**config.mk**
```make
export PLATFORM = asap7
export DESIGN_NAME = fib_hit_counter
export DESIGN_NICKNAME = d
export VERILOG_FILES = /design/src/rtl/fib_hit_counter.sv
export SDC_FILE = /design/constraint.sdc
export NUM_CORES = 1
export LEC_CHECK = 0
export ABC_CLOCK_PERIOD_IN_PS = 690
export BUFFER_PORTS_ARGS = -buffer_cell BUFx4_ASAP7_75t_R
export CORE_UTILIZATION = 55
export CORNER = BC
export CTS_CLUSTER_DIAMETER = 20
export DETAILED_ROUTE_END_ITERATION = 10
export PLACE_DENSITY = 0.84
export SETUP_SLACK_MARGIN = 10.0
export SYNTH_ARGS = -nofsm -noshare
export SYNTH_HDL_FRONTEND = slang
export SYNTH_SLANG_ARGS = --single-unit
```
**constraint.sdc**
```tcl
# times in ps, capacitances in fF
create_clock -name clk -period 690 [get_ports clk]
set_input_delay 34.5 -clock clk [delete_from_list [all_inputs] [get_ports clk]]
set_output_delay 34.5 -clock clk [all_outputs]
set_load 0.5 [all_outputs]
```
**src/rtl/fib_hit_counter.sv**
```systemverilog
// fib_hit_counter: counts recognised Fibonacci digits in two-digit BCD,
// tracks current/longest run of consecutive hits and the last hit digit.
module fib_hit_counter #(
    parameter bit SATURATE   = 1'b1,
    parameter bit MAX_RUN_EN = 1'b1
) (
    input  logic       clk,
    input  logic       reset,
    input  logic       valid,
    input  logic [3:0] bcd,
    input  logic       fib,
    input  logic       clear,
    output logic [7:0] hit_count,
    output logic [7:0] run_max,
    output logic [3:0] last_fib,
    output logic       ovf,
    output logic       full,
    output logic       bad
);

    typedef enum logic [1:0] {
        ST_IDLE,
        ST_RUN,
        ST_GAP,
        ST_FULL
    } state_t;

    state_t     state_q, state_d;
    logic [7:0] hit_count_q, hit_count_d;
    logic [7:0] run_q, run_d;
    logic [7:0] run_max_q, run_max_d;
    logic [3:0] last_fib_q, last_fib_d;
    logic       ovf_q, ovf_d;
    logic       full_q, full_d;
    logic       bad_q, bad_d;

    // Two-digit BCD increment, wrapping 99 -> 00.
    function automatic logic [7:0] bcd_inc(input logic [7:0] v);
        logic [7:0] r;
        if (v[3:0] == 4'd9) begin
            r[3:0] = 4'd0;
            r[7:4] = (v[7:4] == 4'd9) ? 4'd0 : v[7:4] + 4'd1;
        end else begin
            r[3:0] = v[3:0] + 4'd1;
            r[7:4] = v[7:4];
        end
        return r;
    endfunction

    // Next-state: clear wins over valid; bad samples only raise the pulse.
    always_comb begin
        state_d     = state_q;
        hit_count_d = hit_count_q;
        run_d       = run_q;
        run_max_d   = run_max_q;
        last_fib_d  = last_fib_q;
        ovf_d       = 1'b0;
        bad_d       = 1'b0;
        if (clear) begin
            state_d     = ST_IDLE;
            hit_count_d = '0;
            run_d       = '0;
            run_max_d   = '0;
            last_fib_d  = '0;
        end else if (valid) begin
            if (bcd > 4'd9) begin
                bad_d = 1'b1;
            end else if (state_q != ST_FULL) begin
                if (fib) begin
                    last_fib_d = bcd;
                    state_d    = ST_RUN;
                    run_d      = (run_q == 8'h99) ? run_q : bcd_inc(run_q);
                    if (MAX_RUN_EN && (run_d > run_max_q)) begin
                        run_max_d = run_d;
                    end
                    if (hit_count_q == 8'h99) begin
                        if (SATURATE) begin
                            state_d = ST_FULL;
                        end else begin
                            hit_count_d = '0;
                            ovf_d       = 1'b1;
                        end
                    end else begin
                        hit_count_d = bcd_inc(hit_count_q);
                    end
                end else begin
                    run_d   = '0;
                    state_d = ST_GAP;
                end
            end
        end
        full_d = (state_d == ST_FULL);
    end

    // State and registered outputs, asynchronously reset.
    always_ff @(posedge clk or posedge reset) begin
        if (reset) begin
            state_q     <= ST_IDLE;
            hit_count_q <= '0;
            run_q       <= '0;
            run_max_q   <= '0;
            last_fib_q  <= '0;
            ovf_q       <= 1'b0;
            full_q      <= 1'b0;
            bad_q       <= 1'b0;
        end else begin
            state_q     <= state_d;
            hit_count_q <= hit_count_d;
            run_q       <= run_d;
            run_max_q   <= run_max_d;
            last_fib_q  <= last_fib_d;
            ovf_q       <= ovf_d;
            full_q      <= full_d;
            bad_q       <= bad_d;
        end
    end

    assign hit_count = hit_count_q;
    assign run_max   = MAX_RUN_EN ? run_max_q : 8'h00;
    assign last_fib  = last_fib_q;
    assign ovf       = ovf_q;
    assign full      = full_q;
    assign bad       = bad_q;

endmodule
```
; ---- Word level (Yosys, flattened, before mapping)
; Index checks and enable logic that the tools add are counted.
[word_totals]
reg_bits = 32
in_bits = 9
out_inout_bits = 23
word_cells = 75
[op_classes]
n_addsub = 4
order_cmp = 2
eq_ne = 10
mux = 41
n_reduce_logical = 10
[op_table]
columns = op, n
row1 = $mux 8, 25
row2 = $mux 4, 7
row3 = $add 4x1->4 const B, 4
row4 = $eq 4x4->1 const B, 4
row5 = $eq 8x8->1 const B, 2
row6 = $mux 2, 6
row7 = $reduce_and 5->1, 2
row8 = $reduce_bool 2->1, 5
row9 = $gt 8x8->1, 1
row10 = $ne 2x2->1 const B, 3
row11 = $reduce_and 6->1, 1
row12 = $gt 4x4->1 const B, 1
row13 = $reduce_and 4->1, 1
row14 = $mux 1, 3
row15 = $reduce_and 3->1, 1
row16 = $eq 2x2->1 const B, 1

; ---- Depth between registers and ports, before layout
; Gate-level depths: netlist of the first run.
[logic_depth]
depth_word = 16
mapped_depth = 11
mapped_depth_nobuf = 8

; ---- Worst setup path after synthesis of the first run
; OpenSTA, ideal clock, no wires.
[synth_path]
path_type = reg-to-reg
startpoint = register run_q[5]
endpoint = register run_max_q[5] (netlist: run_max[5])
setup_time_ps = 14.8
t_arrival_ps = 254.8
t_required_ps = 675.2
setup_slack_ps = 420.5
path_stages_with_launch = 11
path_buffers = 2
synth_period_minus_slack_ps = 269.5
cell_sequence = DFFASRHQNx1 BUFx6f OR3x2 OR5x1 AND3x2 OR3x1 AO221x1 AO22x2 BUFx6f NAND2x2 OA211x2
[synth_via]
elab_chain_cells = 15
elab_cells_between_ends = 20
classes_between = add/sub (1) / order compare (1) / eq/ne (2) / mux (14) / reduce/logical (2)
[synth_lines]
columns = item, line
row1 = "start, declared", 30  ; logic [7:0] run_q, run_d;
row2 = "start signal, assigned", 109  ; run_q <= run_d;
row3 = $add 4x1->4 or $eq 4x4->1 (tied branches), 42  ; r[7:4] = (v[7:4] == 4'd9) ? 4'd0 : v[7:4] + 4'd1;
row4 = $mux 4, 42
row5 = $mux 8, 40  ; if (v[3:0] == 4'd9) begin
row6 = $mux 8, 69  ; if (fib) begin
row7 = $mux 8, 68  ; end else if (state_q != ST_FULL) begin
row8 = $mux 8, 66  ; if (bcd > 4'd9) begin
row9 = $mux 8, 65  ; end else if (valid) begin
row10 = $mux 8, 59  ; if (clear) begin
row11 = $mux 8 *, 72  ; run_d = (run_q == 8'h99) ? run_q : bcd_inc(run_q);
row12 = "parallel branches: the longest is 6 deep, another holds $gt 8x8->1", -
row13 = "end signal, assigned", 110  ; run_max_q <= run_max_d;
row14 = "end, declared", 31  ; logic [7:0] run_max_q, run_max_d;
; Every way passes the cells marked *. The select of a mux whose other input is x is not followed.
; A chain may end at the register's enable or synchronous reset.

; ---- Worst setup path after layout of the first run
[layout_path]
startpoint = register run_q[4]
endpoint = register run_max_q[2] (netlist: run_max[2])
[layout_via]
elab_chain_cells = 12
elab_cells_between_ends = 20
classes_between = add/sub (1) / order compare (1) / eq/ne (2) / mux (14) / reduce/logical (2)
[layout_lines]
columns = item, line
row1 = $add 4x1->4 or $eq 4x4->1 (tied branches), 42
row2 = $mux 4, 42
row3 = $mux 8, 40
row4 = $mux 8, 69
row5 = $mux 8, 68
row6 = $mux 8, 66
row7 = $mux 8, 65
row8 = $mux 8, 59
row9 = $mux 8 *, 72
row10 = $gt 8x8->1, 73  ; if (MAX_RUN_EN && (run_d > run_max_q)) begin
row11 = $reduce_bool 2->1 (no line), -
row12 = $reduce_and 5->1 (no line), -
; Every way passes the cells marked *; elsewhere a longest branch is shown, timed or not. The select of a mux whose other input is x is not followed.

==> results.md, run 1 <==
- CTS tree: done
- Final setup viols: 0
- Post-DRT Antenna Nets: 0
- Fin crit period: between 300 and 400 ps
- CP arrival: about 330 ps
- DR vias/cell: roughly 6.8
- Syn avg cell area: around 0.13 um2
- Layout Nets: a little over 300
- Synth Flop Type: DFFASRHQNx1
- First-pass GRT wire length: about 1000 um
- R2R depth: 8
- Worst Skew: roughly 3.2 ps
- Final wirelength: 613 um
- Dpl cells: around 340
- R2R setup slack: between 300 and 400 ps
- Post-route insts no fill: between 300 and 400
- Routed length per instance: between 1.5 and 2 um
- Mapped Area: between 30 and 40 um2
- Num CTS Buffers: 5
- Status: completed
- Critical Path RT: 716 ps
- Sequential-to-total area share from yosys stat: 0.378
- IO Port Bufs: 30
- Netlist cell types: between 40 and 50
- Hold WC Path Type: primary input to register
- Die H: 9.64 um
- Post-synthesis async set-or-reset flop share: 1.00
- Max-cap violations: 0
- DRC errors left: 0
- Most frequent cells in the layout: INVx1, DFFASRHQNx1, TIEHIx1, BUFx4, AO21x1
- Die X-Extent: 9.64 um
- Most Frequent Cell on Critical Path: AND4x2
- Mapped Cells: 240
- Hold path depth: 2
- # Post-CTS Setup Buffers: 0
- Pre-CTS setup slack: a little under 400 ps
- Final WS setup: about 390 ps
- Cell breakdown of the critical path: INVx1 -> AND4x2 -> OA21x2 -> XNOR2x2 -> OA211x2 -> AOI21x1 -> AND4x2 -> AO21x1
- Initial core utilization: 0.582
- Vias: 2379
- Cts hold-fix bufs: 0
- Fin. max-slew vios: 0
- Register bit total from synthesis: 32
- Crit path capture type: register
- DR pass1 iterations: 3
- Fin. Hold Viols: 0
- Insertion delay to the later sink of the worst-skew pair: 38 ps
- Worst-path fanout max: 10
- Core outline area: 55.1 um2
- Clock sink count: 32
- Startpoint types: register
- P&R area growth vs syn: 17.5%
- Final RePlAce weighted congestion: ~0.59
- P_leak: just over 20 nW
- Worst setup path class: register to register
- Site row count: 27
- Worst-path clk slew: around 25 ps
- Clock tree buffer depth: 2
- Clk root buf: BUFx2
- All-Layer GR Usage: 0.0867
- Synth warn: 1
- Crit path max-delay cell type: DFFASRHQNx1
- Die footprint: 92.9 um2
- CP max stage delay: 69 ps
- Layout cell share with drive strength beyond 1: 0.354
- Unrepaired setup endpoints after global routing: no
- F_max: between 3 and 4 GHz
- Worst reg2reg path startpoint: run_q[4]$_DFFE_PP0P_
- Largest net degree at the start of global routing: 33
- Detailed Route Iter0 Violations: slightly below 70
- Total Negative Setup Slacks: 0 ps
- Vias in the first global route: about 2200
- Pwr dens: between 3000 and 4000 nW/um2
- # diodes: 0
- Rel. slew slack: 0.382
- Actual slew at the worst max-slew pin: 198 ps
- Critical R2R Capture: run_max[2]$_DFFE_PP0P_
- Commonest non-fill, non-tap cell in the layout: INVx1
- Total grt overflow: 0
- IO Pins: 32
- Hold EP: bad$_DFF_PP0_
- H-tree depth: 2
- Fin crit share: 0.441
- Peak supply drop: 1.02 mV
- Cts repair resizes: 0
- Hold_sp: valid
- Dpl hpwl: 469 um
-- report_power, final --
part           internal, mW  leakage, nW  total [mW]  switching (mW)
clock                0.0305        0.756      0.0571          0.0266
combinational        0.0103         16.5      0.0231          0.0127
sequential           0.0422         3.24      0.0445         0.00226
-- per-stage QoR --
step	util	hold slack [ps]	power (mW)	cell area, um2
finish	0.684	9.16	0.125	37.7
global route	0.684	7.19	0.128	37.7
CTS	0.684	9.35	0.125	37.7
detailed placement	0.667	42.2	0.0688	36.8
global placement	0.667	40.5	0.0686	36.8
floorplan	-	33.8	0.0641	33.4
-- state kept, by name, summed over array words and instances, names as in the netlist --
| name | count |
|---|---|
| state_q | 2 |
| run_q | 8 |
| full | 1 |
| run_max | 8 |
| bad | 1 |
| last_fib | 4 |
| hit_count | 8 |
-- cell families (layout without fill, tap and decap cells) --
logic type | Yosys count | count (layout) | synth area share
AO/OA/AOI/OAI | 68 | 68 | 0.240
flip-flops | 32 | 32 | 0.378
buffers and inverters | 49 | 75 | 0.0927
other | 2 | 33 | 0.00273
AND/OR/NAND/NOR | 76 | 76 | 0.221
XOR/XNOR | 13 | 13 | 0.0650
-- routing by layer --
| metal | track usage | up-vias | routed length (um) |
|---|---|---|---|
| M1 | - | 900 | - |
| M2 | 0.199 | 1285 | 218 |
| M3 | 0.171 | 166 | 300 |
| M4 | 0.0236 | 28 | 72 |
| M5 | 0.0303 | 0 | 22 |
| M6 | 0 | 0 | 0 |
| M7 | 0 | - | 0 |
-- worst max-delay path: cells and delay by family (launching register included) --
family                    cells  cell delay, ps
buffers and inverters         1              31
xor gates and xnor gates      1              27
and+or+nand+nor               2              69
AOI/OAI and AO/OA             4              90
DFF                           1              69
-- worst max path at each step --
stage                    startpoint                endpoint  cells past startpoint
2_1_floorplan  run_q[5]$_DFFE_PP0P_  run_max[5]$_DFFE_PP0P_                     10
3_3_place_gp   run_q[4]$_DFFE_PP0P_  run_max[2]$_DFFE_PP0P_                      8
3_5_place_dp   run_q[4]$_DFFE_PP0P_  run_max[3]$_DFFE_PP0P_                      8
4_1_cts        run_q[4]$_DFFE_PP0P_  run_max[2]$_DFFE_PP0P_                      8
5_1_grt        run_q[4]$_DFFE_PP0P_  run_max[2]$_DFFE_PP0P_                      8
6_report       run_q[4]$_DFFE_PP0P_  run_max[2]$_DFFE_PP0P_                      8
-- layout make-up --
class                      count  area, um2
fill                         296       17.4
multi-input combinational    157       16.9
sequential                    32       12.1
timing repair buffer          30       3.06
inverter                      37       1.68
tap                           54       1.57
tie                           33       1.44
clock buffer                   7      0.831
clock inverter                 1      0.102
-- synthesized netlist by cell type, types with 2 or more instances --
cell type / count / area (um2)
OAI21x1: 5 / 0.583
AO32x1: 2 / 0.233
XOR2x2: 4 / 0.642
AND4x1: 3 / 0.306
OR4x1: 4 / 0.408
AND3x1: 12 / 1.05
AND4x2: 3 / 0.350
OR2x2: 9 / 0.787
BUFx6f: 5 / 0.729
OR3x1: 9 / 0.787
AO221x1: 2 / 0.292
OA21x2: 11 / 1.12
AO21x1: 21 / 1.84
BUFx2: 5 / 0.365
NAND2x1: 6 / 0.525
NOR2x1: 10 / 0.875
DFFASRHQNx1: 32 / 12.1
INVx1: 35 / 1.53
OR5x1: 3 / 0.350
AND2x2: 12 / 1.05
OR3x2: 2 / 0.204
AOI21x1: 6 / 0.700
OAI22x1: 4 / 0.583
OA211x2: 9 / 1.05
XNOR2x2: 9 / 1.44
AOI211x1: 2 / 0.350
Note: power is estimated with default switching activity, not from simulation.
==> run 2: changes to the inputs <==
--- a/config.mk
+++ b/config.mk
@@ -5,7 +5,7 @@
 export SDC_FILE = /design/constraint.sdc
 export NUM_CORES = 1
 export LEC_CHECK = 0
-export ABC_CLOCK_PERIOD_IN_PS = 690
+export ABC_CLOCK_PERIOD_IN_PS = 320
 export BUFFER_PORTS_ARGS = -buffer_cell BUFx4_ASAP7_75t_R
 export CORE_UTILIZATION = 55
 export CORNER = BC
==> constraint.sdc (replaced) <==
# times in ps, capacitances in fF
create_clock -name clk -period 320 [get_ports clk]
set_input_delay 16 -clock clk [delete_from_list [all_inputs] [get_ports clk]]
set_output_delay 16 -clock clk [all_outputs]
set_load 0.5 [all_outputs]
==> results.md, run 2 (same netlist as run 1, synthesis figures left out) <==
- DR pass1 iterations: 3 (unchanged)
- Worst-path fanout max: 11 (+1)
- P_leak: 21.0 nW (+2.5%)
- Actual slew at the worst max-slew pin: 196 ps (-1.71 ps)
- Worst Skew: 3.28 ps (+0.0475 ps)
- Core outline area: 55.1 um2 (unchanged)
- Die H: 9.64 um (unchanged)
- Internal cell power: 0.162 mW (+95%)
- Clk root buf: BUFx2
- R2R setup slack: 31 ps (-354 ps)
- DRC errors left: 0 (unchanged)
- Peak supply drop: 2.21 mV (+120%)
- Insertion delay to the later sink of the worst-skew pair: 38 ps (about the same)
- Combinational Power Share: 0.207 (+0.022)
- All-Layer GR Usage: 0.0861 (-0.000656)
- Unrepaired setup endpoints after global routing: no
- Fin. max-slew vios: 0 (unchanged)
- F_max: 3.46 GHz (+5.5%)
- Dpl cells: 346 (+0.87%)
- Largest net degree at the start of global routing: 33 (unchanged)
- Site row count: 27 (unchanged)
- Most frequent cells in the layout: INVx1, DFFASRHQNx1, TIEHIx1, BUFx4, AO21x1
- Clock sink count: 32 (unchanged)
- Hold EP: last_fib[3]$_DFFE_PP0P_
- Status: completed
- Layout cell share with drive strength beyond 1: 0.373 (+0.0190)
- Fin. Hold Viols: 0 (unchanged)
- CP arrival: 314 ps (-16 ps)
- Worst reg2reg path startpoint: run_q[0]$_DFFE_PP0P_
- Final wirelength: 617 um (+0.65%)
- Commonest non-fill, non-tap cell in the layout: INVx1
- Switching power: 0.0853 mW (+110%)
- Filler cells: 297 (+0.34%)
- Vias in the first global route: 2150 (-2.9%)
- Routed length per instance: 1.71 um (-1.9%)
- P&R area growth vs syn: 19.1%
- IO Pins: 32 (unchanged)
- DR vias/cell: 6.71 (-0.98%)
- Critical Path RT: 346 ps (-370 ps)
- # diodes: 0 (unchanged)
- Final setup viols: 0 (unchanged)
- Max-cap violations: 0 (unchanged)
- Die X-Extent: 9.64 um (unchanged)
- Hold path depth: 2 (unchanged)
- Hold_sp: bcd[3]
- Num CTS Buffers: 5 (unchanged)
- H-tree depth: 2 (unchanged)
- CTS tree: done
- Total grt overflow: 0 (unchanged)
- Post-route insts no fill: 360 (+2.6%)
- Fin crit period: 289 ps (-15.9 ps)
- Finished Core Util: 0.693 (+0.00926)
- Detailed Route Iter0 Violations: 76 (+12%)
- Initial core utilization: 0.582 (unchanged)
- Final RePlAce weighted congestion: 0.589 (-0.20%)
- Hold WC Path Type: primary input to register
- Startpoint types: register
- Fin crit share: 0.902 (+0.461)
- Layout Nets: 314 (+3.0%)
- Pwr dens: 6480 nW/um2 (+96%)
- First-pass GRT wire length: 993 um (-1.8%)
- Worst setup path class: register to register
- Vias: 2416 (+1.6%)
- IO Port Bufs: 30 (unchanged)
- Total Negative Setup Slacks: 0 ps (unchanged)
- Clock tree buffer depth: 2 (unchanged)
- Rel. slew slack: 0.388 (+0.00535)
- Net Sw Frac: 0.345 (+0.0110)
- Post-DRT Antenna Nets: 0 (unchanged)
- Share of power burned in registers: 0.388 (+0.031)
- R2R depth: 8 (unchanged)
- Crit path capture type: register
- Power share of the clock group: 0.405 (-0.053)
- Critical R2R Capture: run_max[5]$_DFFE_PP0P_
- Die footprint: 92.9 um2 (unchanged)
- Dpl hpwl: 465 um (-0.96%)
- Worst-path clk slew: 22 ps (-3 ps)
- Cts repair resizes: 0 (unchanged)
[run 2: worst max-delay path by stage]
stage / start / to / slack, ps / cells past startpoint
floorplan: run_q[5]$_DFFE_PP0P_ / run_max[5]$_DFFE_PP0P_ / 50 / 10
global placement: run_q[1]$_DFFE_PP0P_ / run_max[2]$_DFFE_PP0P_ / 40 / 8
detailed placement: run_q[1]$_DFFE_PP0P_ / run_max[3]$_DFFE_PP0P_ / 36 / 8
CTS: run_q[1]$_DFFE_PP0P_ / run_max[3]$_DFFE_PP0P_ / 33 / 8
global route: run_q[0]$_DFFE_PP0P_ / run_max[5]$_DFFE_PP0P_ / 23 / 8
finish: run_q[0]$_DFFE_PP0P_ / run_max[5]$_DFFE_PP0P_ / 31 / 8
[run 2: critical path: stages, from the launching register on]
cell and delay [ps]:
DFFASRHQNx1 69, INVx1 27, AND4x1 34, XNOR2x2 27, AO32x1 22, AO221x1 26
AO22x2 31, NAND2x2 17, OA211x2 23
[run 2: power by group through the flow]
stage                     combinational, mW  clock [mW]  sequential (mW)
after global placement               0.0490           0           0.0986
after CTS                            0.0500       0.102           0.0958
after global routing                 0.0536       0.106           0.0962
after floorplan                      0.0409           0           0.0973
after detailed placement             0.0494           0           0.0988
final                                0.0514       0.100           0.0959
[run 2: stage by stage]
stage               setup WS (ps)  area (um2)  hold slack, ps  total power [mW]
floorplan                    50.5        33.4            15.3             0.138
global placement             40.2        37.0            34.5             0.148
detailed placement           35.9        37.0            34.5             0.148
CTS                          32.6        37.9           0.326             0.248
global route                 23.4        38.2           0.371             0.256
finish                       31.4        38.2            2.85             0.248
[run 2: metal layers]
metal,wire [um],global-route usage,vias up
M4,67,0.0276,27
M3,300,0.164,165
M5,23,0.0303,0
M1,-,-,918
M7,0,0,-
M6,0,0,0
M2,226,0.201,1306
[run 2: timing repair]
| action | in CTS | in global routing |
|---|---|---|
| endpoints found under the hold margin | 5 | 4 |
| setup endpoints to repair | 0 | 0 |
| hold buffers | 2 | 4 |
| setup buffers | 0 | 0 |
[run 2: area by class of cell]
type | count | area, um2 | area share
clock inverter | 1 | 0.0729 | 0.00191
tie | 33 | 1.44 | 0.0378
multi-input combinational | 157 | 16.9 | 0.442
timing repair buffer | 39 | 3.76 | 0.0984
sequential | 32 | 12.1 | 0.317
tap | 54 | 1.57 | 0.0412
inverter | 37 | 1.68 | 0.0439
clock buffer | 7 | 0.671 | 0.0176
==> run 3: changes to the inputs <==
--- a/config.mk
+++ b/config.mk
@@ -7,11 +7,13 @@
 export LEC_CHECK = 0
 export ABC_CLOCK_PERIOD_IN_PS = 320
 export BUFFER_PORTS_ARGS = -buffer_cell BUFx4_ASAP7_75t_R
-export CORE_UTILIZATION = 55
+export CELL_PAD_IN_SITES_DETAIL_PLACEMENT = 2
+export CELL_PAD_IN_SITES_GLOBAL_PLACEMENT = 2
+export CORE_UTILIZATION = 38
 export CORNER = BC
 export CTS_CLUSTER_DIAMETER = 20
 export DETAILED_ROUTE_END_ITERATION = 10
-export PLACE_DENSITY = 0.84
+export PLACE_DENSITY = 0.87
 export SETUP_SLACK_MARGIN = 10.0
 export SYNTH_ARGS = -nofsm -noshare
 export SYNTH_HDL_FRONTEND = slang
==> results.md, run 3 (same netlist as run 1, synthesis figures left out) <==
- Unrepaired setup endpoints after global routing: no
- Fin. max-slew vios: 0 (unchanged)
- Placed cell area: 37.6 um2 (+1.4%)
- All-Layer GR Usage: 0.0752 (-0.0108)
- Crit path buf inv count: 1 (unchanged)
- Max-cap violations: 0 (unchanged)
- Post-route insts no fill: 374 (+3.9%)
- Hold WC Path Type: primary input to register
- Crit path capture type: register
- DR vias/cell: 6.61 (-1.4%)
- Post-DRT Antenna Nets: 0 (unchanged)
- Crit path max-delay cell type: DFFASRHQNx1
- Final RePlAce weighted congestion: 0.546 (-7.4%)
- Fin. Hold Viols: 0 (unchanged)
- Largest net degree at the start of global routing: 33 (unchanged)
- Most frequent cells in the layout: INVx1, DFFASRHQNx1, TIEHIx1, BUFx4, AO21x1
- Final setup viols: 0 (unchanged)
- Critical Path RT: 347 ps (about the same)
- First-pass GRT wire length: 1200 um (+21%)
- DRC errors left: 0 (unchanged)
- Worst-path fanout max: 11 (unchanged)
- Worst-path clk slew: 24 ps (+2 ps)
- Routed length per instance: 2.00 um (+17%)
- Vias: 2474 (+2.4%)
- IO Port Bufs: 30 (unchanged)
- Total grt overflow: 0 (unchanged)
- CTS tree: done
- Total Negative Setup Slacks: 0 ps (unchanged)
- M4 Use GR: 0.0201 (-0.00751)
- Tot Pwr: 0.273 mW (+10%)
- CP Launch Point: run_q[0]$_DFFE_PP0P_
- Layout Nets: 316 (+0.64%)
- M2 Usage GRT: 0.171 (-0.0297)
- F_max: 3.40 GHz (-1.7%)
- M3 Use GR: 0.154 (-0.00939)
- Startpoint types: register
- Site row count: 33 (+22%)
- Register area: 12.1 um2 (unchanged)
- Num CTS Buffers: 5 (unchanged)
- Insertion delay to the later sink of the worst-skew pair: 39 ps (about the same)
- Detailed Route Iter0 Violations: 88 (+16%)
- Cts repair resizes: 0 (unchanged)
- DR pass1 iterations: 3 (unchanged)
- Dpl cells: 360 (+4.0%)
- Peak supply drop: 2.54 mV (+15%)
- CP arrival: 320 ps (+6 ps)
- Commonest non-fill, non-tap cell in the layout: INVx1
- Area of the multi-input gates: 16.9 um2 (unchanged)
- Clock sink count: 32 (unchanged)
- Final wirelength: 748 um (+21%)
- CP max stage delay: 71 ps (+2 ps)
- Filler cells: 552 (+86%)
- Die X-Extent: 11.2 um (+16%)
- Crit path max-delay family: compound AO/OA/AOI/OAI gates
- Vias in the first global route: 2405 (+12%)
- Actual slew at the worst max-slew pin: 206 ps (+10.2 ps)
- Hold_sp: bcd[1]
- Clk root buf: BUFx2
- IO Pins: 32 (unchanged)
- Die footprint: 125 um2 (+35%)
- Cell breakdown of the critical path: INVx1 -> AND4x1 -> XNOR2x2 -> AO32x1 -> AO221x1 -> AO22x2 -> NAND2x2 -> OA211x2
- Worst setup path class: register to register
- Global route hottest layer: M2
- Design area: 38.9 um2 (+1.9%)
- Initial core utilization: 0.394 (-0.188)
- Die H: 11.2 um (+16%)
- H-tree depth: 2 (unchanged)
- # diodes: 0 (unchanged)
- Worst reg2reg path startpoint: run_q[0]$_DFFE_PP0P_
- Rel. slew slack: 0.356 (-0.0319)
- Fin crit period: 294 ps (+5.09 ps)
- Status: completed
- Dpl hpwl: 579 um (+25%)
- P_leak: 21.5 nW (+2.3%)
- Pwr dens: 7000 nW/um2 (+8.1%)
- Layout cell share with drive strength beyond 1: 0.377 (+0.00407)
- Worst Skew: 3.57 ps (+0.297 ps)
- Core outline area: 81.3 um2 (+48%)
- P&R area growth vs syn: 21.4%
- Clock tree buffer depth: 2 (unchanged)
- Fin crit share: 0.918 (+0.0159)
run 3: final timing paths:
kind / end / slack [ps] / depth (start not counted)
setup / recovery: run_max[5]$_DFFE_PP0P_ / 26 / 8
hold / removal: last_fib[1]$_DFFE_PP0P_ / 2 / 2
setup reg to reg: run_max[5]$_DFFE_PP0P_ / 26 / 8
hold reg to reg: hit_count[3]$_DFFE_PP0P_ / 42 / 1
max in group asynchronous: run_max[7]$_DFFE_PP0P_ / 255 / 2
min in group asynchronous: run_q[2]$_DFFE_PP0P_ / 31 / 2
run 3: report_power, final:
group	internal (mW)	switching, mW
registers	0.0910	0.00508
logic	0.0235	0.0287
clock network	0.0659	0.0583
run 3: routing by layer:
| layer | up-vias | wire, um |
|---|---|---|
| M7 | - | 0 |
| M6 | 0 | 0 |
| M5 | 0 | 24 |
| M4 | 26 | 42 |
| M3 | 97 | 379 |
| M2 | 1429 | 302 |
| M1 | 922 | - |
run 3: final cells by class:
type	count	share of cell area
clock inverters	1	0.00262
flip-flops and latches	32	0.312
inverters	37	0.0431
multi-input cells	157	0.434
repair buffers	41	0.101
clock buffers	7	0.0213
tie cells	33	0.0371
well taps	66	0.0494
run 3: stage by stage:
step,utilization,hold slack [ps],setup WS [ps]
3_5_place_dp,0.462,35.1,31.1
6_report,0.479,2.16,26.3
3_3_place_gp,0.462,34.6,39.1
4_1_cts,0.478,0.765,28.7
2_1_floorplan,-,15.3,50.5
5_1_grt,0.479,0.347,18.1
run 3: timing repair:
| item | in CTS | in global routing |
|---|---|---|
| hold buffers | 5 | 1 |
| setup buffers | 0 | 0 |
| endpoints found under the hold margin | 7 | 1 |
